**src/rtl/uart_pkg.sv**
```systemverilog
// Shared definitions for the UART transmit block: register map, bit positions, FSM states.
package uart_pkg;
  localparam int UART_BASE = 60;

  localparam logic [1:0] OFF_DATA = 2'd0;
  localparam logic [1:0] OFF_CTRL = 2'd1;
  localparam logic [1:0] OFF_STAT = 2'd2;
  localparam logic [1:0] OFF_RXD  = 2'd3;

  localparam int CTRL_EN_BIT  = 16;
  localparam int CTRL_PAR_BIT = 17;

  localparam int STAT_THRE_BIT = 0;
  localparam int STAT_BUSY_BIT = 1;
  localparam int STAT_OVR_BIT  = 2;

  typedef enum logic [2:0] {IDLE, START, DATA, PARITY, STOP} tx_state_t;
endpackage

```
**src/rtl/uart_baud_tick.sv**
```systemverilog
// Bit-period down-counter: reloads at every bit start, pulses bit_done on a bit's last clk.
module uart_baud_tick #(
  parameter int DIV_W = 16
) (
  input  logic             clk,
  input  logic             rst_n,
  input  logic             hold,
  input  logic [DIV_W-1:0] div,
  output logic             bit_done
);
  logic [DIV_W-1:0] cnt;

  always_ff @(posedge clk or negedge rst_n) begin
    if (!rst_n)                 cnt <= '0;
    else if (hold || cnt == '0) cnt <= div;
    else                        cnt <= cnt - 1'b1;
  end

  assign bit_done = !hold && (cnt == '0);
endmodule

```
**src/rtl/uart_tx_unit.sv**
```systemverilog
// UART 8N1 transmitter with one-entry holding register and CPU register interface.
// Optional parity bit when UART_TX_PARITY_EN is defined.
import uart_pkg::*;

module uart_tx_unit #(
  parameter int               DIV_W         = 16,
  parameter logic [DIV_W-1:0] CLK_DIV_RESET = DIV_W'(433)
) (
  input  logic        clk,
  input  logic        rst_n,
  input  logic        WEId,
  input  logic        WEIc,
  input  logic        WEIs,
  input  logic [1:0]  addr,
  input  logic [31:0] wdata,
  output logic [31:0] rdata,
  output logic        tx,
  output logic        tx_irq
);
  tx_state_t        state, state_d;
  logic [2:0]       bit_idx, idx_d;
  logic [7:0]       shreg, hold_data;
  logic [DIV_W-1:0] ctrl_div, frame_div, baud_div;
  logic             hold_full, tx_en, ovr;
  logic             load, wr_ok, bit_done, tx_d;
  logic             unused_wdata;
`ifdef UART_TX_PARITY_EN
  logic             par_odd, frame_par;
`endif

  assign unused_wdata = ^wdata;

  // Reload at a frame boundary picks up the live divisor; mid-frame bits keep the latched one.
  assign baud_div = (state == IDLE || state == STOP) ? ctrl_div : frame_div;

  uart_baud_tick #(.DIV_W(DIV_W)) u_tick (
    .clk     (clk),
    .rst_n   (rst_n),
    .hold    (state == IDLE),
    .div     (baud_div),
    .bit_done(bit_done)
  );

  always_comb begin
    state_d = state;
    idx_d   = bit_idx;
    load    = 1'b0;
    tx_d    = 1'b1;
    case (state)
      IDLE: if (hold_full && tx_en) begin
        load    = 1'b1;
        state_d = START;
      end
      START: if (bit_done) begin
        state_d = DATA;
        idx_d   = 3'd0;
      end
      DATA: if (bit_done) begin
        if (bit_idx == 3'd7) begin
`ifdef UART_TX_PARITY_EN
          state_d = PARITY;
`else
          state_d = STOP;
`endif
        end else begin
          idx_d = bit_idx + 3'd1;
        end
      end
      PARITY: if (bit_done) state_d = STOP;
      STOP: if (bit_done) begin
        if (hold_full && tx_en) begin
          load    = 1'b1;
          state_d = START;
        end else begin
          state_d = IDLE;
        end
      end
      default: state_d = IDLE;
    endcase
    // tx is registered from the next state so the line changes exactly at bit boundaries.
    case (state_d)
      START:   tx_d = 1'b0;
      DATA:    tx_d = shreg[idx_d];
`ifdef UART_TX_PARITY_EN
      PARITY:  tx_d = ^shreg ^ frame_par;
`endif
      default: tx_d = 1'b1;
    endcase
  end

  always_ff @(posedge clk or negedge rst_n) begin
    if (!rst_n) begin
      state     <= IDLE;
      bit_idx   <= 3'd0;
      shreg     <= 8'h00;
      frame_div <= CLK_DIV_RESET;
      tx        <= 1'b1;
`ifdef UART_TX_PARITY_EN
      frame_par <= 1'b0;
`endif
    end else begin
      state   <= state_d;
      bit_idx <= idx_d;
      tx      <= tx_d;
      if (load) begin
        shreg     <= hold_data;
        frame_div <= ctrl_div;
`ifdef UART_TX_PARITY_EN
        frame_par <= par_odd;
`endif
      end
    end
  end

  // A write landing on the same edge the shifter drains the holding register is accepted.
  assign wr_ok = WEId && (!hold_full || load);

  always_ff @(posedge clk or negedge rst_n) begin
    if (!rst_n) begin
      hold_full <= 1'b0;
      hold_data <= 8'h00;
      ovr       <= 1'b0;
      ctrl_div  <= CLK_DIV_RESET;
      tx_en     <= 1'b0;
`ifdef UART_TX_PARITY_EN
      par_odd   <= 1'b0;
`endif
    end else begin
      if (wr_ok) begin
        hold_full <= 1'b1;
        hold_data <= wdata[7:0];
      end else if (load) begin
        hold_full <= 1'b0;
      end
      if (WEId && !wr_ok) ovr <= 1'b1;
      else if (WEIs)      ovr <= 1'b0;
      if (WEIc) begin
        ctrl_div <= wdata[DIV_W-1:0];
        tx_en    <= wdata[CTRL_EN_BIT];
`ifdef UART_TX_PARITY_EN
        par_odd  <= wdata[CTRL_PAR_BIT];
`endif
      end
    end
  end

  always_comb begin
    rdata = 32'h0;
    case (addr)
      OFF_DATA: rdata[7:0] = hold_data;
      OFF_CTRL: begin
        rdata[DIV_W-1:0]   = ctrl_div;
        rdata[CTRL_EN_BIT] = tx_en;
`ifdef UART_TX_PARITY_EN
        rdata[CTRL_PAR_BIT] = par_odd;
`endif
      end
      OFF_STAT: begin
        rdata[STAT_THRE_BIT] = !hold_full;
        rdata[STAT_BUSY_BIT] = (state != IDLE);
        rdata[STAT_OVR_BIT]  = ovr;
      end
      OFF_RXD: rdata = 32'h0;
    endcase
  end

  assign tx_irq = !hold_full && tx_en;
endmodule

```
**config.mk**
```make
export PLATFORM = ihp-sg13g2
export DESIGN_NAME = uart_tx_unit
export DESIGN_NICKNAME = d
export VERILOG_FILES = /design/src/rtl/uart_pkg.sv /design/src/rtl/uart_baud_tick.sv /design/src/rtl/uart_tx_unit.sv
export SDC_FILE = /design/constraint.sdc
export NUM_CORES = 1
export LEC_CHECK = 0
export ABC_CLOCK_PERIOD_IN_PS = 2480
export BUFFER_PORTS_ARGS = -buffer_cell sg13g2_buf_4
export CORE_MARGIN = 25
export CORE_UTILIZATION = 45
export CTS_CLUSTER_DIAMETER = 30
export DETAILED_ROUTE_END_ITERATION = 10
export PLACE_DENSITY_LB_ADDON = 0.08
export SLEW_MARGIN = 40
export SYNTH_ARGS = -nofsm -noshare
export SYNTH_HDL_FRONTEND = slang
export SYNTH_SLANG_ARGS = --single-unit
```
**constraint.sdc**
```tcl
create_clock -name clk -period 2.48 [get_ports clk]
set_input_delay 0.124 -clock clk [delete_from_list [all_inputs] [get_ports clk]]
set_output_delay 0.124 -clock clk [all_outputs]
set_load 0.005 [all_outputs]
```
**ihp-sg13g2_excerpts/config.mk**
```make
# Some lines of ihp-sg13g2/config.mk
# A value set with ?= is a default, which the design's own settings replace.
export DONT_USE_CELLS += \
sg13g2_lgcp_1 \
sg13g2_sighold \
sg13g2_slgcp_1 \
sg13g2_dfrbp_2
export MIN_ROUTING_LAYER    ?= Metal2
export MAX_ROUTING_LAYER    ?= Metal5
```
**ihp-sg13g2_excerpts/tech.lef**
```lef
# Some lines of ihp-sg13g2/lef/sg13g2_tech.lef
LAYER Metal1
  TYPE ROUTING ;
  DIRECTION HORIZONTAL ;
  PITCH 0.42 ;
  WIDTH 0.16 ;
END Metal1
LAYER Metal2
  TYPE ROUTING ;
  DIRECTION VERTICAL ;
  PITCH 0.48 ;
  WIDTH 0.20 ;
END Metal2
LAYER Metal3
  TYPE ROUTING ;
  DIRECTION HORIZONTAL ;
  PITCH 0.42 ;
  WIDTH 0.20 ;
END Metal3
LAYER Metal4
  TYPE ROUTING ;
  DIRECTION VERTICAL ;
  PITCH 0.48 ;
  WIDTH 0.20 ;
END Metal4
LAYER Metal5
  TYPE ROUTING ;
  DIRECTION HORIZONTAL ;
  PITCH 0.42 ;
  WIDTH 0.20 ;
END Metal5
# Some lines of ihp-sg13g2/lef/sg13g2_stdcell.lef
SITE CoreSite
  CLASS CORE ;
  SIZE 0.48 BY 3.78 ;
END CoreSite
```
**ihp-sg13g2_excerpts/setRC.tcl**
```tcl
# Some lines of ihp-sg13g2/setRC.tcl
# Resistance in kohm and capacitance in pF, per um of wire. Final timing uses extracted values instead.
set_layer_rc -layer Metal2 -resistance 2.53519E-03 -capacitance 1.69121E-04
set_layer_rc -layer Metal3 -resistance 1.54329E-03 -capacitance 1.82832E-04
set_layer_rc -layer Metal4 -resistance 6.31424E-04 -capacitance 1.66454E-04
set_layer_rc -layer Metal5 -resistance 6.84051E-04 -capacitance 8.57431E-05
set_wire_rc -signal -resistance 2.07259E-03 -capacitance 1.73072E-04
set_wire_rc -clock -resistance 2.48603E-03 -capacitance 1.44812E-04
```
**ihp-sg13g2_excerpts/cells.lib**
```liberty
/* Excerpt of the cell library that the flow read, with its values unchanged. Cells: for some kinds
   of gate, the type with the most instances after synthesis of the first run. Some cells of the
   worst setup path after layout of the first run are included. Delay tables are given for some arcs
   of that path. Further tables are examples, with their first few index points only. Other cells,
   attributes and tables are omitted. */
/* ihp-sg13g2/lib/sg13g2_stdcell_typ_1p20V_25C.lib */
library (sg13g2_stdcell_typ_1p20V_25C) {
  delay_model : table_lookup;
  capacitive_load_unit (1,pf);
  leakage_power_unit : "1pW";
  time_unit : "1ns";
  voltage_unit : "1V";
  input_threshold_pct_fall : 50;
  input_threshold_pct_rise : 50;
  nom_temperature : 25;
  nom_voltage : 1.2;
  output_threshold_pct_fall : 50;
  output_threshold_pct_rise : 50;
  slew_lower_threshold_pct_fall : 20;
  slew_lower_threshold_pct_rise : 20;
  slew_upper_threshold_pct_fall : 80;
  slew_upper_threshold_pct_rise : 80;
  operating_conditions (sg13g2_stdcell_typ_1p20V_25C) {
    process : 1;
    temperature : 25;
    voltage : 1.2;
  }
  lu_table_template (TIMING_DELAY_7x7ds1) {
    variable_1 : input_net_transition;
    variable_2 : total_output_net_capacitance;
  }
  power_lut_template (passive_POWER_7x1ds1) {
    variable_1 : input_transition_time;
  }
  cell (sg13g2_a21oi_1) {
    area : 9.072;
    cell_leakage_power : 114.477;
    pin (Y) {
      direction : "output";
      function : "!((A1*A2)+B1)";
    }
    pin (A1) {
      direction : "input";
      capacitance : 0.00301392;
      rise_capacitance : 0.00298592;
      fall_capacitance : 0.00304192;
    }
    pin (A2) {
      direction : "input";
      capacitance : 0.00304949;
      rise_capacitance : 0.00309582;
      fall_capacitance : 0.00300316;
    }
    pin (B1) {
      direction : "input";
      capacitance : 0.00287829;
      rise_capacitance : 0.0029488;
      fall_capacitance : 0.00280779;
    }
  }
  cell (sg13g2_buf_1) {
    area : 7.2576;
    cell_leakage_power : 110.317;
    pin (X) {
      direction : "output";
      function : "A";
    }
    pin (A) {
      direction : "input";
      capacitance : 0.00226339;
      rise_capacitance : 0.00229273;
      fall_capacitance : 0.00223405;
    }
  }
  cell (sg13g2_dfrbpq_1) {
    area : 48.9888;
    cell_leakage_power : 510.516;
    pin (Q) {
      direction : "output";
      function : "IQ";
      timing () {
        related_pin : "CLK";
        timing_sense : non_unate;
        timing_type : rising_edge;
        cell_fall (TIMING_DELAY_7x7ds1) {
          index_1 ("0.0186, 0.0966, 0.174, 0.3294, 0.6408, 1.263, 2.5074");
          index_2 ("0.001, 0.0234, 0.039, 0.0648, 0.108, 0.18, 0.3");
          values ( \
            "0.154285, 0.209118, 0.243731, 0.300859, 0.396453, 0.555453, 0.820278", \
            "0.191894, 0.246853, 0.281603, 0.338701, 0.434144, 0.593605, 0.857955", \
            "0.217177, 0.272107, 0.306819, 0.363899, 0.459339, 0.618299, 0.883161", \
            "0.253708, 0.308658, 0.343414, 0.400468, 0.495945, 0.654813, 0.919667", \
            "0.304544, 0.359502, 0.394272, 0.451322, 0.546755, 0.705678, 0.97054", \
            "0.373717, 0.428682, 0.463415, 0.520528, 0.615938, 0.774976, 1.03977", \
            "0.460282, 0.51517, 0.549932, 0.607023, 0.702482, 0.861511, 1.12629" \
          );
        }
      }
    }
    pin (CLK) {
      direction : "input";
      capacitance : 0.00276968;
      rise_capacitance : 0.00296935;
      fall_capacitance : 0.00253673;
      internal_power () {
        rise_power (passive_POWER_7x1ds1) {
          index_1 ("0.0186, 0.0966");
          values ( \
            "0.0110468, 0.0106605" \
          );
        }
      }
    }
    pin (D) {
      direction : "input";
      capacitance : 0.00141962;
      rise_capacitance : 0.00140953;
      fall_capacitance : 0.00142972;
    }
    pin (RESET_B) {
      direction : "input";
      capacitance : 0.00508666;
      rise_capacitance : 0.00509659;
      fall_capacitance : 0.00507838;
    }
    ff (IQ,IQN) {
      clear : "RESET_B'";
      clocked_on : "CLK";
      next_state : "D";
    }
  }
  cell (sg13g2_mux2_1) {
    area : 18.144;
    cell_leakage_power : 246.339;
    pin (X) {
      direction : "output";
      function : "(!S*A0)+(S*A1)";
    }
    pin (A0) {
      direction : "input";
      capacitance : 0.00278055;
      rise_capacitance : 0.00282301;
      fall_capacitance : 0.00273808;
    }
    pin (A1) {
      direction : "input";
      capacitance : 0.00288461;
      rise_capacitance : 0.0029269;
      fall_capacitance : 0.00284232;
    }
    pin (S) {
      direction : "input";
      capacitance : 0.00505031;
      rise_capacitance : 0.00509659;
      fall_capacitance : 0.00500403;
    }
  }
  cell (sg13g2_nor2_2) {
    area : 10.8864;
    pin (Y) {
      direction : "output";
      function : "!(A+B)";
      timing () {
        related_pin : "A";
        timing_sense : negative_unate;
        timing_type : combinational;
        cell_rise (TIMING_DELAY_7x7ds1) {
          index_1 ("0.0186, 0.0966, 0.174, 0.3294, 0.6408, 1.263, 2.5074");
          index_2 ("0.001, 0.0234, 0.039, 0.0648, 0.108, 0.18, 0.3");
          values ( \
            "0.0393946, 0.106203, 0.15156, 0.226241, 0.351065, 0.55913, 0.905332", \
            "0.0627281, 0.136898, 0.183051, 0.258155, 0.383367, 0.591488, 0.938075", \
            "0.0745904, 0.16073, 0.209575, 0.286174, 0.411712, 0.620061, 0.966714", \
            "0.0886413, 0.198483, 0.254663, 0.338018, 0.468399, 0.678387, 1.02547", \
            "0.103554, 0.253653, 0.325128, 0.424193, 0.570256, 0.792368, 1.14477", \
            "0.12346, 0.326083, 0.422011, 0.551189, 0.728166, 0.984079, 1.36435", \
            "0.151259, 0.4223, 0.551574, 0.725507, 0.961217, 1.27751, 1.72753" \
          );
        }
      }
    }
    pin (A) {
      direction : "input";
      capacitance : 0.00580332;
      rise_capacitance : 0.0057576;
      fall_capacitance : 0.00584904;
    }
    pin (B) {
      direction : "input";
      capacitance : 0.00560432;
      rise_capacitance : 0.00575112;
      fall_capacitance : 0.00545751;
    }
  }
}
```
After elaboration in Yosys (flattened, before gate mapping)
Index checks and enable logic that the tools add are counted.
{ "word_totals": {"regBits": 74, "input_bits": 39, "out_inout_bits": 34, "elab_cells": 68} }
{ "op_classes": {"add_sub_neg": 2, "order_cmp": 1, "n_eq_ne": 10, "mux": 27, "n_reduce_logical": 17} }
{ "op_table": {"columns": ["cell", "n"], "rows": [
  ["$mux W16", 2],
  ["$mux W3", 9],
  ["$logic_not A16 Y1", 1],
  ["$sub A16 B1 Y16 const B", 1],
  ["$pmux W3 S5", 1],
  ["$pmux W3 S4", 1],
  ["$pmux W5 S2", 1],
  ["$eq A3 B2 Y1 const B", 3],
  ["$mux W9", 1],
  ["$mux W1", 8],
  ["$eq A3 B1 Y1 const B", 2],
  ["$eq A3 B3 Y1 const B", 2],
  ["$pmux W3 S2", 1],
  ["$logic_and A1 B1 Y1", 5],
  ["$eq A2 B2 Y1 const B", 2],
  ["$lt A3 B4 Y1 const B", 1],
  ["$pmux W1 S2", 2],
  ["$reduce_bool A2 Y1", 2],
  ["$add A3 B1 Y3 const B", 1],
  ["$bmux W1 S3", 1],
  ["$logic_not A1 Y1", 3],
  ["$logic_not A3 Y1", 1],
  ["$logic_or A1 B1 Y1", 3],
  ["$reduce_bool A3 Y1", 1],
  ["other kinds (2)", 2]
]} }

Logic depth before layout (Yosys ltp)
Gate-level depths: netlist of the first run.
{ "depth": {"ltp_word": 10, "mapped_depth": 9, "ltp_nobuf": 7} }

Modules after synthesis
From an unflattened synthesis of the first run, not the netlist that was laid out.
{ "hier_totals": {"cells_unflattened": 384, "hier_area_um2": 6961.6} }
{ "modules_own_cells": {"columns": ["mod", "n_inst", "cells_per_inst", "area_per_inst_um2", "seq_area_each_um2"], "rows": [
  ["uart_tx_unit", 1, 295, 5446.6, 2841.4],
  ["uart_baud_tick", 1, 89, 1515.0, 783.8]
]} }

Worst setup path after synthesis of the first run
No wires, ideal clock.
{ "synth_timing": {"kind": "register to register", "startpoint": "register u_tick.cnt[0]", "endpoint": "register tx", "setup_ns": 0.119, "arrival_time_ns": 1.446, "t_required_ns": 2.361, "setup_slack_ns": 0.915, "path_stages_with_launch": 9, "path_buffers": 1, "period_less_slack_ns": 1.565, "path_cell_list": "dfrbpq_1 -> or4_1 -> or3_1 -> buf_2 -> nor3_1 -> nor2_1 -> a221oi_1 -> mux4_1 -> a21o_1"} }
{ "synth_between": {"elab_chain_len": 7, "elab_cells_between_ends": 15, "classes_between": "2 x eq/ne; 11 x mux; 2 x reduce/logical"} }
{ "synth_lines": {"columns": ["element", "line_no", "rtl"], "rows": [
  ["start, declared", "uart_baud_tick.sv:11", "logic [DIV_W-1:0] cnt;"],
  ["start signal, assigned", "uart_baud_tick.sv:15", "else if (hold || cnt == '0) cnt <= div;"],
  ["start signal, assigned", "uart_baud_tick.sv:16", "else cnt <= cnt - 1'b1;"],
  ["$logic_not A16 Y1 *", "uart_baud_tick.sv:19", "assign bit_done = !hold && (cnt == '0);"],
  ["$logic_and A1 B1 Y1 *", "uart_baud_tick.sv:19", null],
  ["$mux W3, on equally long branches", "uart_tx_unit.sv:58, uart_tx_unit.sv:54", null],
  ["$pmux W3 S2 *", "uart_tx_unit.sv:49", "case (state)"],
  ["named net idx_d[0]", "uart_tx_unit.sv:21", "logic [2:0] bit_idx, idx_d;"],
  ["$bmux W1 S3 *", "uart_tx_unit.sv:83", "DATA: tx_d = shreg[idx_d];"],
  ["$mux W1 (not written as such) *", "uart_tx_unit.sv:83", null],
  ["$pmux W1 S2 *", "uart_tx_unit.sv:81", "case (state_d)"],
  ["end signal, assigned", "uart_tx_unit.sv:104", "tx <= tx_d;"],
  ["end, declared", "uart_tx_unit.sv:17", "output logic tx,"]
]} }
Mark *: on every way through the listed nets, which the timed path passes. The rest lies on a longest branch. The select of a mux whose other input is x is not followed.
A chain may end at the register's enable or synchronous reset.

Worst setup path in the final report of the first run
{ "layout_timing": {"startpoint": "register u_tick.cnt[0]", "endpoint": "register ovr"} }
{ "layout_between": {"elab_chain_len": 9, "elab_cells_between_ends": 10, "classes_between": "3 x mux; 7 x reduce/logical"} }
{ "layout_lines": {"columns": ["element", "line_no", "rtl"], "rows": [
  ["$logic_not A16 Y1 *", "uart_baud_tick.sv:19", null],
  ["$logic_and A1 B1 Y1 *", "uart_baud_tick.sv:19", null],
  ["$mux W1 *", "uart_tx_unit.sv:70", "STOP: if (bit_done) begin"],
  ["$pmux W1 S2 *", "uart_tx_unit.sv:49", null],
  ["$logic_or A1 B1 Y1 *", "uart_tx_unit.sv:116", "assign wr_ok = WEId && (!hold_full || load);"],
  ["$logic_and A1 B1 Y1 *", "uart_tx_unit.sv:116", null],
  ["$logic_not A1 Y1 *", "uart_tx_unit.sv:135", "if (WEId && !wr_ok) ovr <= 1'b1;"],
  ["$logic_and A1 B1 Y1 *", "uart_tx_unit.sv:135", null],
  ["$mux W1 or $reduce_bool A2 Y1 (tied branches)", null, null],
  ["end signal, assigned", "uart_tx_unit.sv:122", "ovr <= 1'b0;"],
  ["end signal, assigned", "uart_tx_unit.sv:135", null],
  ["end signal, assigned", "uart_tx_unit.sv:136", "else if (WEIs) ovr <= 1'b0;"],
  ["end, declared", "uart_tx_unit.sv:24", "logic hold_full, tx_en, ovr;"]
]} }
Every way passes the cells marked *; elsewhere a longest branch is shown, timed or not.

The excerpt's cells in the synthesized netlist of the first run
{ "synth_cell_usage": {"columns": ["cell", "n", "total_area_um2"], "rows": [
  ["dfrbpq_1", 74, 3625.2],
  ["mux2_1", 44, 798.3],
  ["a21oi_1", 33, 299.4],
  ["buf_1", 30, 217.7],
  ["nor2_2", 1, 10.9],
  ["other types (24)", 179, 1723.5],
  ["total", 361, 6675.0]
]} }

Slew, load and delay along the final worst setup path of the first run
Extracted parasitics: loads include the wires, and delays are computed at the effective capacitance, not at the whole load.
{ "layout_launch": {"kind": "register to register", "launch_clk_at_ns": 0.3352} }
{ "layout_arcs": {"columns": ["cell", "arc", "edges", "input_wire_delay_ns", "input_transition_ns", "fanout", "load_cap_pF", "arc_delay_ns"], "rows": [
  ["dfrbpq_1", "CLK to Q", "rise to fall", 0.0000, 0.0329, 5, 0.0250, 0.2195],
  ["or4_1", "B to X", "fall to fall", 0.0002, 0.0825, 4, 0.0201, 0.2771],
  ["nor2_2", "A to Y", "fall to rise", 0.0002, 0.1004, 3, 0.0188, 0.1225],
  ["nand4_1", "B to Y", "rise to fall", 0.0003, 0.0974, 2, 0.0086, 0.1596],
  ["a21oi_1", "A2 to Y", "fall to rise", 0.0001, 0.1307, 2, 0.0072, 0.1298],
  ["nand3_1", "C to Y", "rise to fall", 0.0000, 0.0952, 2, 0.0082, 0.1279],
  ["buf_1", "A to X", "fall to fall", 0.0001, 0.1052, 6, 0.0334, 0.1666],
  ["buf_1", "A to X", "fall to fall", 0.0004, 0.1092, 4, 0.0177, 0.1310],
  ["buf_1", "A to X", "fall to fall", 0.0001, 0.0642, 8, 0.0424, 0.1699],
  ["nand3_1", "C to Y", "fall to rise", 0.0007, 0.1360, 1, 0.0044, 0.0839],
  ["o21ai_1", "B1 to Y", "rise to fall", 0.0000, 0.0592, 1, 0.0043, 0.0568],
  ["dlygate4sd3_1", "A to X", "fall to fall", 0.0000, 0.0446, 1, 0.0042, 0.3844]
]} }
{ "layout_path_end": {"arrival_time_ns": 2.3662, "t_required_ns": 2.6981, "setup_slack_ns": 0.3319} }

==> results of run 1 <==
-- sequential cells by signal, summed over array words and instances, names as in the netlist --
register,cells
ctrl_div,16
frame_div,16
u_tick.cnt,16
hold_data,8
shreg,8
bit_idx,3
state,3
hold_full,1
ovr,1
tx,1
tx_en,1
-- worst min-delay path by stage --
stage	start	to	slack [ps]	cells past startpoint
4_1_cts	WEIc	ctrl_div[7]	120	4
6_report	WEIc	ctrl_div[7]	130	4
3_3_place_gp	wdata[8]	ctrl_div[8]	280	2
2_1_floorplan	wdata[4]	ctrl_div[4]	200	1
3_5_place_dp	wdata[8]	ctrl_div[8]	270	2
5_1_grt	WEIc	ctrl_div[7]	130	3
-- power by group through the flow --
stage	logic, mW	clock network (mW)	registers [mW]
floorplan	0.543	0	2.31
global placement	0.702	0	2.38
detailed placement	0.711	0	2.39
CTS	0.740	0.823	2.37
global route	0.818	0.877	2.41
finish	0.737	0.807	2.37
-- logic make-up (layout without fill, tap and decap cells) --
logic type	count (synthesis)	in the layout
compound gates	71	71
xor+xnor	10	10
buf+inv	45	133
flops	74	74
mux	45	45
other cells	1	15
simple gates	115	115
-- synth_stat cells --
cell type and count:
inv_1 11, mux2_1 44, mux4_1 1, a22oi_1 4, nor4_1 1, nand4_1 3, nor3_1 4, nand3_1 9
nand3b_1 1, buf_1 30, xor2_1 4, nor2_2 1, nor2b_1 22, xnor2_1 6, o21ai_1 21, a21oi_1 33
or3_1 2, nor2_1 16, tielo 1, dfrbpq_1 74, buf_4 1, buf_2 3, nand2_1 23, and2_1 15
a21o_1 4, nor4_2 1, nand2b_1 13, a221oi_1 9, or4_1 4
-- per-layer routing --
| metal | up-vias | global-route usage [%] |
|---|---|---|
| Metal2 | 1259 | 14.4 |
| Metal1 | 1498 | - |
| Metal5 | - | 0 |
| Metal4 | 0 | 0 |
| Metal3 | 28 | 10.7 |
-- through the flow --
step                      std cells  hold slack [ps]
final                           463              128
after global routing            463              126
after CTS                       463              120
after detailed placement        418              275
after global placement          418              275
after floorplan                 375              196
-- tightest hold or removal path, stage by stage --
cell     delay (ps)
buf_4            70
buf_1           130
nor2_1           70
a21oi_1          30
-- layout by cell type (no fill, tap or decap), drive strengths merged, types with 3 or more instances in the layout --
| cell type | n |
|---|---|
| nand3 | 9 |
| xnor2 | 6 |
| dlygate4sd3 | 22 |
| nand2b | 13 |
| tielo | 15 |
| a21o | 4 |
| xor2 | 4 |
| and2 | 15 |
| a221oi | 9 |
| a22oi | 4 |
| dfrbpq | 74 |
| inv | 17 |
| mux2 | 44 |
| nor3 | 4 |
| nor2 | 17 |
| nor2b | 22 |
| or4 | 4 |
| nand2 | 23 |
| a21oi | 33 |
| o21ai | 21 |
| nand4 | 3 |
| buf | 94 |
-- cell type report --
type                    instances  area share, %
clock buffers                  17           4.80
repair buffers                 99           15.0
flip-flops and latches         74           44.4
multi-input cells             241           33.4
inverters                      11          0.733
clock inverters                 6          0.400
tie cells                      15           1.33
-- repair_timing --
| item | in CTS | in global routing |
|---|---|---|
| hold buffers | 22 | 0 |
| setup buffers | 0 | 0 |
| gates resized for setup | 0 | 0 |
| endpoints found under the hold margin | 32 | 0 |
==> results.yml, run 1 <==
critical_path:
  r2r_start: "u_tick.cnt[0]"
  cp-start-kind: "flip-flop"
  cp_slowest_cell: "dlygate4sd3_1"
  crit_start: "u_tick.cnt[0]"
  worst_path_most_repeated_cell: "buf_1"
  arrival_ps: 2370
  cp_top_family: "buffers and inverters"
  crit_path_cell_trace: "or4_1, nor2_2, nand4_1, a21oi_1, nand3_1, buf_1, buf_1, buf_1, nand3_1, o21ai_1, dlygate4sd3_1"
  path_buf_inv: 4
  r2r_setup_slack_ps: 330
  worst-path-stages: 11
  r2r_cells: 11
  worstSetupEndpointType: "flip-flop"
  cpPeakStageDelay_ps: 380
  reg2reg_to: "ovr"
  cp.required_ps: 2700
  path_max_fanout: 8
  critPathKind: "reg -> reg"
  endpoint: "ovr"
timing:
  rsz0062_at_grt: "no"
  slew-limit-headroom_pct: 87.7
  fin_ws_ps: 332
  fin_crit_ps: 2150
  fanout_violations: 1
  worst_slew_pin_slew_ps: 308
  setup_viol: 0
  fin_tns_setup_ps: 0
  timing.fmax_mhz: 466
  finalHoldViolCount: 0
  fin_skew_ps: 2.35
  drv_slew: 0
  final.period_utilization_pct: 86.6
cts:
  cts-root-buf: "buf_4"
  cts_sinks: 74
  cts_buffer_depth: 2
  htree_levels: 4
  numCtsBuffers: 17
  tritoncts: "built"
  insertion_delay_ps: 340
  cts.clk_slew.worst_paths_ps: 30
outcome:
  status: "finished, violations left"
  violations: "fanout limit"
yosys:
  yosys.area.top_type: "dfrbpq_1"
  yosysWarnings: 1
  synthCells: 361
  synth_comb_area_leader: "simple AND/OR/NAND/NOR gates"
  ys_types: 29
  synth.area.top_cells: "dfrbpq_1 (54%), mux2_1 (12%), a21oi_1 (4.5%)"
  synth_simple_gate_area_share_pct: 15.4
  syn_avg_cell_area_um2: 18.5
  synth_mux_area_share_pct: 12.5
  synth_seq_cells: 74
  synth_top_area_share_pct: 54.3
  synth_area_um2: 6680
  synth-xor-area-share_pct: 2.17
  ys_seq_area_share_pct: 54.3
  synth-compound-area-share_pct: 10.7
placement:
  dp_hpwl_um: 9550
  dp_slack_ps: 635
  postPlaceCellArea_um2: 7380
  port_buffers: 42
  place.gp.congestion: 0.508
cells_and_area:
  fin_util_pct: 57.6
  nets: 498
  drive_gt1_share_pct: 13.2
  ff_latch_area_um2: 3630
  multi_input_area_um2: 2720
  antenna_cells: 0
  fillers: 747
  area_delta_synth_final_pct: 22.3
  fin_area_um2: 8160
flow_run:
  drv_cap: 0
detailed_routing:
  viasPerCell: 6.02
  wl_metal2_um: 6400
  wl_metal4_um: 117
  wl_um: 12500
  top_layer: "Metal4"
  vias: 2785
  drtIter0Drc: 170
  drc: 0
  wl_per_cell_um: 27.0
  first_pass_iters: 4
  wl_metal3_um: 5980
  ant_nets: 0
grt:
  grt-ovfl-total: 0
  grt_max_degree: 17
  grt_first_pass_wirelength_um: 19900
  antenna_found_initial: 0
  track_usage_pct: 6.17
  first_global_vias: 3049
worst_hold_path:
  hp-class: "in -> reg"
pwr:
  ir_drop_v: 0.00422
  swShare_pct: 20.5
  p_clk_share_pct: 20.6
  switchingPower_mw: 0.803
  p_leak_nw: 434
  pwr-share-seq_pct: 60.5
  intPower_mw: 3.11
  total_power_mw: 3.91
  powerDensity_nw_per_um2: 479
  p_comb_share_pct: 18.8
die:
  die_y_um: 172
  core_area_um2: 14200
  die_w_um: 172
  tap_cells: 0
  ioPinCount: 73
  rows: 31
  initial_core_util_pct: 47.1
  die-area_um2: 29500
Power figures use the tool's default switching activity.
==> run 2, diff against run 1 <==
--- a/config.mk
+++ b/config.mk
@@ -7,11 +7,11 @@
 export LEC_CHECK = 0
 export ABC_CLOCK_PERIOD_IN_PS = 2480
 export BUFFER_PORTS_ARGS = -buffer_cell sg13g2_buf_4
-export CORE_MARGIN = 25
 export CORE_UTILIZATION = 45
 export CTS_CLUSTER_DIAMETER = 30
 export DETAILED_ROUTE_END_ITERATION = 10
 export PLACE_DENSITY_LB_ADDON = 0.08
+export SKIP_CTS_REPAIR_TIMING = 1
 export SLEW_MARGIN = 40
 export SYNTH_ARGS = -nofsm -noshare
 export SYNTH_HDL_FRONTEND = slang
==> run 2 against run 1 <==
Highest routed layer unchanged. The flow still finishes with violations (fanout limit). Largest cell class unchanged. Routed wire length down 3.4%. Worst setup slack better by 260 ps. Critical path depth is 2 lower. Global-route usage rose by 0.77 points.
==> results.yml, run 2 (synthesis results as in run 1) <==
cts:
  numCtsBuffers: 17
  cts-root-buf: "buf_4"
  htree_levels: 4
  cts_buffer_depth: 2
  tritoncts: "built"
  insertion_delay_ps: 340
  cts.clk_slew.worst_paths_ps: 30
  cts_sinks: 74
critical_path:
  r2r_setup_slack_ps: 590
  path_max_fanout: 5
  arrival_ps: 2110
  cp-start-kind: "flip-flop"
  r2r_cells: 9
  critPathKind: "reg -> reg"
  cp.required_ps: 2700
  worstSetupEndpointType: "flip-flop"
  r2r_start: "u_tick.cnt[9]"
  reg2reg_to: "ovr"
  crit_start: "u_tick.cnt[9]"
  endpoint: "ovr"
detailed_routing:
  drc: 0
  drtIter0Drc: 113
  wl_metal2_um: 6300
  first_pass_iters: 4
  ant_nets: 0
  wl_metal3_um: 5630
  viasPerCell: 5.92
  vias: 2749
  wl_metal4_um: 138
  wl_per_cell_um: 26.0
  wl_um: 12100
timing:
  drv_slew: 0
  fin_hold_ws_ps: 127
  fin_tns_setup_ps: 0
  worst_slew_pin_slew_ps: 318
  timing.fmax_mhz: 529
  finalHoldViolCount: 0
  fanout_violations: 1
  slew-limit-headroom_pct: 87.3
  fin_ws_ps: 588
  fin_skew_ps: 6.31
  final.period_utilization_pct: 76.3
  rsz0062_at_grt: "no"
  fin_crit_ps: 1890
  setup_viol: 0
grt:
  antenna_found_initial: 0
  grt_max_degree: 17
  grt-ovfl-total: 0
  track_usage_pct: 6.94
  first_global_vias: 2897
  grt_first_pass_wirelength_um: 18900
cells_and_area:
  fin_util_pct: 57.4
  layout_commonest_cell: "dfrbpq_1"
  area_delta_synth_final_pct: 22.4
  final_cell_mix: "dfrbpq_1 (74), mux2_1 (44), buf_4 (43), buf_1 (36), a21oi_1 (33)"
  nets: 499
  multi_input_area_um2: 2720
  fin_area_um2: 8170
  antenna_cells: 0
  fillers: 754
  drive_gt1_share_pct: 13.1
  top_regs: "ctrl_div (16), frame_div (16), u_tick.cnt (16)"
  stdcell_count: 464
  ff_latch_area_um2: 3630
die:
  core_area_um2: 14200
  die-area_um2: 24600
  die_w_um: 157
  ioPinCount: 73
  rows: 31
  tap_cells: 0
  die_y_um: 157
  initial_core_util_pct: 46.9
pwr:
  p_leak_nw: 434
  ir_drop_v: 0.0135
  powerDensity_nw_per_um2: 479
  total_power_mw: 3.91
placement:
  place.gp.congestion: 0.501
  place.detailed.instances: 419
  postPlaceCellArea_um2: 7390
  dp_hpwl_um: 9120
  dp_slack_ps: 632
  port_buffers: 42
flow_run:
  drv_cap: 0
outcome:
  status: "finished, violations left"
  violations: "fanout limit"
worst_hold_path:
  hp-class: "in -> reg"
run 2: cell count changes in the layout (fill, tap and decap cells not counted):
cell and change:
buf_1 +1
run 2: area by class of cell:
type | count | share of cell area [%]
inverters | 11 | 0.733
flip-flops and latches | 74 | 44.4
multi-input cells | 241 | 33.3
clock inverters | 6 | 0.400
clock buffers | 17 | 4.80
repair buffers | 100 | 15.1
tie cells | 15 | 1.33
run 2: where the power goes:
part | internal [mW] | switching, mW | total, mW
combinational | 0.444 | 0.292 | 0.736
clock | 0.493 | 0.318 | 0.811
sequential | 2.17 | 0.194 | 2.36
total | 3.11 | 0.804 | 3.91
run 2: worst min-delay path by stage:
stage,startpoint,cells after the start,end
3_3_place_gp,wdata[8],2,ctrl_div[8]
5_1_grt,WEIc,3,ctrl_div[5]
6_report,WEIc,4,ctrl_div[5]
2_1_floorplan,wdata[4],1,ctrl_div[4]
4_1_cts,wdata[0],2,ctrl_div[0]
3_5_place_dp,wdata[8],2,ctrl_div[8]
run 2: metal layers:
layer	vias to the layer above	share of wire [%]	track usage, %
Metal5	-	0	0
Metal4	0	1.1	0
Metal3	30	47	11.7
Metal2	1228	52	16.5
Metal1	1491	-	-
run 2: critical path, cell delays in order (launching register included):
cell           delay (ps)
dfrbpq_1              220
nor4_2                270
nor2b_1               160
nand4_1               150
a21oi_1               140
nand3_1               190
buf_1                 160
nand3_1                70
o21ai_1                40
dlygate4sd3_1         370
==> run 3, diff against run 2 <==
--- a/config.mk
+++ b/config.mk
@@ -5,7 +5,8 @@
 export SDC_FILE = /design/constraint.sdc
 export NUM_CORES = 1
 export LEC_CHECK = 0
-export ABC_CLOCK_PERIOD_IN_PS = 2480
+export ABC_AREA = 1
+export ABC_CLOCK_PERIOD_IN_PS = 1880
 export BUFFER_PORTS_ARGS = -buffer_cell sg13g2_buf_4
 export CORE_UTILIZATION = 45
 export CTS_CLUSTER_DIAMETER = 30
==> constraint.sdc (replaced) <==
create_clock -name clk -period 1.88 [get_ports clk]
set_input_delay 0.094 -clock clk [delete_from_list [all_inputs] [get_ports clk]]
set_output_delay 0.094 -clock clk [all_outputs]
set_load 0.005 [all_outputs]
==> run 3 against run 2 <==
Die area decreased by 1.2%. Largest power group unchanged. Clock-buffer cell count unchanged. Highest routed layer unchanged. Routed wire length decreased by 2.3%. Critical endpoint is now tx. Largest cell class unchanged. Flip-flop and latch count unchanged. Synthesized area decreased by 1.6%. The flow finishes with violations (fanout limit, setup timing).
==> results.yml, run 3 <==
placement:
  place.gp.congestion: 0.526
  dp_slack_ps: 11.5
  port_buffers: 42
  postPlaceCellArea_um2: 7400
  dp_hpwl_um: 9130
die:
  core_area_um2: 14100
  die_w_um: 156
  rows: 31
  die-area_um2: 24300
  tap_cells: 0
  die_y_um: 156
  ioPinCount: 73
  initial_core_util_pct: 46.5
cells_and_area:
  final_cell_mix: "nand2_1 (77), dfrbpq_1 (72), o21ai_1 (60), inv_1 (44), buf_4 (44)"
  area_delta_synth_final_pct: 29.2
  fin_area_um2: 8490
  top_regs: "ctrl_div (16), frame_div (16), u_tick.cnt (16)"
  drive_gt1_share_pct: 17.7
  nets: 583
  layout_commonest_cell: "nand2_1"
  antenna_cells: 0
detailed_routing:
  wl_metal2_um: 6200
  ant_nets: 0
  wl_metal4_um: 182
  drtIter0Drc: 137
  drc: 0
  vias: 2985
  viasPerCell: 5.45
  wl_metal3_um: 5420
  first_pass_iters: 4
  wl_um: 11800
  wl_per_cell_um: 21.5
critical_path:
  worst_path_most_repeated_cell: "nor3_2"
  arrival_ps: 2100
  cp-start-kind: "flip-flop"
  cp.required_ps: 2100
  cp_slowest_cell: "dfrbpq_2"
  worstSetupEndpointType: "flip-flop"
  critPathKind: "reg -> reg"
  crit_path_cell_trace: "nor2_2, nand4_1, nor3_2, nand4_1, nor3_2, buf_2, nand3_1, nor3_2, a21oi_1, nor2_2, nand3b_1, nand3_1, nand2_1"
  cp_top_family: "simple AND/OR/NAND/NOR gates"
  cpPeakStageDelay_ps: 190
  path_buf_inv: 1
  path_max_fanout: 4
yosys:
  synthTopCellsByCount: "nand2_1 (81), dfrbpq_1 (74), o21ai_1 (60), inv_1 (38), nor2_1 (37)"
  ys_types: 23
  synth_top_area_share_pct: 55.2
  yosys.area.top_type: "dfrbpq_1"
  synth.area.top_cells: "dfrbpq_1 (55%), nand2_1 (8.9%), o21ai_1 (8.3%)"
  yosysMostFrequentCell: "nand2_1"
  synth_area_um2: 6570
  synthCells: 416
  ys_seq_area_share_pct: 55.2
  syn_avg_cell_area_um2: 15.8
  synthFlopType: "dfrbpq_1"
  synth_seq_cells: 74
  yosysWarnings: 1
timing:
  drv_slew: 0
  finalHoldViolCount: 0
  setup_viol: 1
  fin_skew_ps: 3.54
  fin_crit_ps: 1890
  fin_ws_ps: -8.13
  fin_tns_setup_ps: -8.13
  final.period_utilization_pct: 100
  fanout_violations: 1
  timing.fmax_mhz: 530
  worst_slew_pin_slew_ps: 329
  rsz0062_at_grt: "yes"
  slew-limit-headroom_pct: 86.9
  fin_hold_ws_ps: 83.5
grt:
  track_usage_pct: 6.86
  antenna_found_initial: 0
  grt-ovfl-total: 0
  first_global_vias: 3058
  grt_first_pass_wirelength_um: 18700
  grt_max_degree: 17
outcome:
  status: "finished, violations left"
  violations: "fanout limit, setup timing"
pwr:
  ir_drop_v: 0.0143
  p_leak_nw: 408
  powerDensity_nw_per_um2: 607
  total_power_mw: 5.15
cts:
  cts.clk_slew.worst_paths_ps: 30
  cts-root-buf: "buf_4"
  htree_levels: 4
  numCtsBuffers: 17
  insertion_delay_ps: 330
  cts_buffer_depth: 2
  cts_sinks: 74
  tritoncts: "built"
flow_run:
  drv_cap: 0
worst_hold_path:
  hp-class: "in -> reg"
-- run 3: changes by cell type after synthesis, moves of 9 or more --
cell / before / now
a21oi_1: 33 / 22
a221oi_1: 9 / 0
and2_1: 15 / 1
inv_1: 11 / 38
mux2_1: 44 / 16
nand2_1: 23 / 81
nand2b_1: 13 / 3
nand3_1: 9 / 19
nor2_1: 16 / 37
nor2b_1: 22 / 4
o21ai_1: 21 / 60
-- run 3: cell families after synthesis --
logic type,Yosys count,synth area share (%)
compound gates,85,11.8
simple gates,162,19.9
flops,74,55.2
other cells,1,0.110
mux,16,4.42
xor+xnor,9,1.99
buf+inv,69,6.63
-- run 3: through the flow --
| step | util, % | std cells |
|---|---|---|
| finish | 60.1 | 548 |
| global placement | 52.4 | 486 |
| global route | 60.1 | 548 |
| detailed placement | 52.4 | 486 |
| floorplan | - | 430 |
| CTS | 55.4 | 509 |
-- run 3: report_power, final --
part           switching [mW]  internal, mW  total (mW)
clock                   0.411         0.650        1.06
combinational           0.497         0.527        1.02
sequential              0.202          2.86        3.06
-- run 3: routing by layer --
layer   share of wire [%]  track usage, %  up-vias
Metal1                  -               -     1659
Metal2                 53            16.4     1288
Metal3                 46            11.6       38
Metal4                1.5               0        0
Metal5                  0               0        -
-- run 3: layout make-up --
cell class	count	area [um2]
clock buffers	17	392
multi-input cells	272	2550
tie cells	15	109
inverters	38	207
fillers	765	5630
clock inverters	6	32.7
flip-flops and latches	74	3630
repair buffers	126	1570
-- run 3: worst paths after layout --
path                            cells after the start     startpoint  slack, ps             to
worst min register to register                      2  frame_div[11]        290  frame_div[11]
worst min-delay path                                4           WEIc         80   ctrl_div[14]
worst max register to register                     13  u_tick.cnt[0]         -8             tx
max in group asynchronous                           5          rst_n        990   hold_data[5]
min in group asynchronous                           2          rst_n        330  frame_div[13]
worst max-delay path                               13  u_tick.cnt[0]         -8             tx
-- run 3: worst register-to-register path: stages (launching register included) --
cell	delay, ps
dfrbpq_2	190
nor2_2	80
nand4_1	190
nor3_2	160
nand4_1	180
nor3_2	190
buf_2	130
nand3_1	160
nor3_2	130
a21oi_1	100
nor2_2	80
nand3b_1	90
nand3_1	70
nand2_1	40
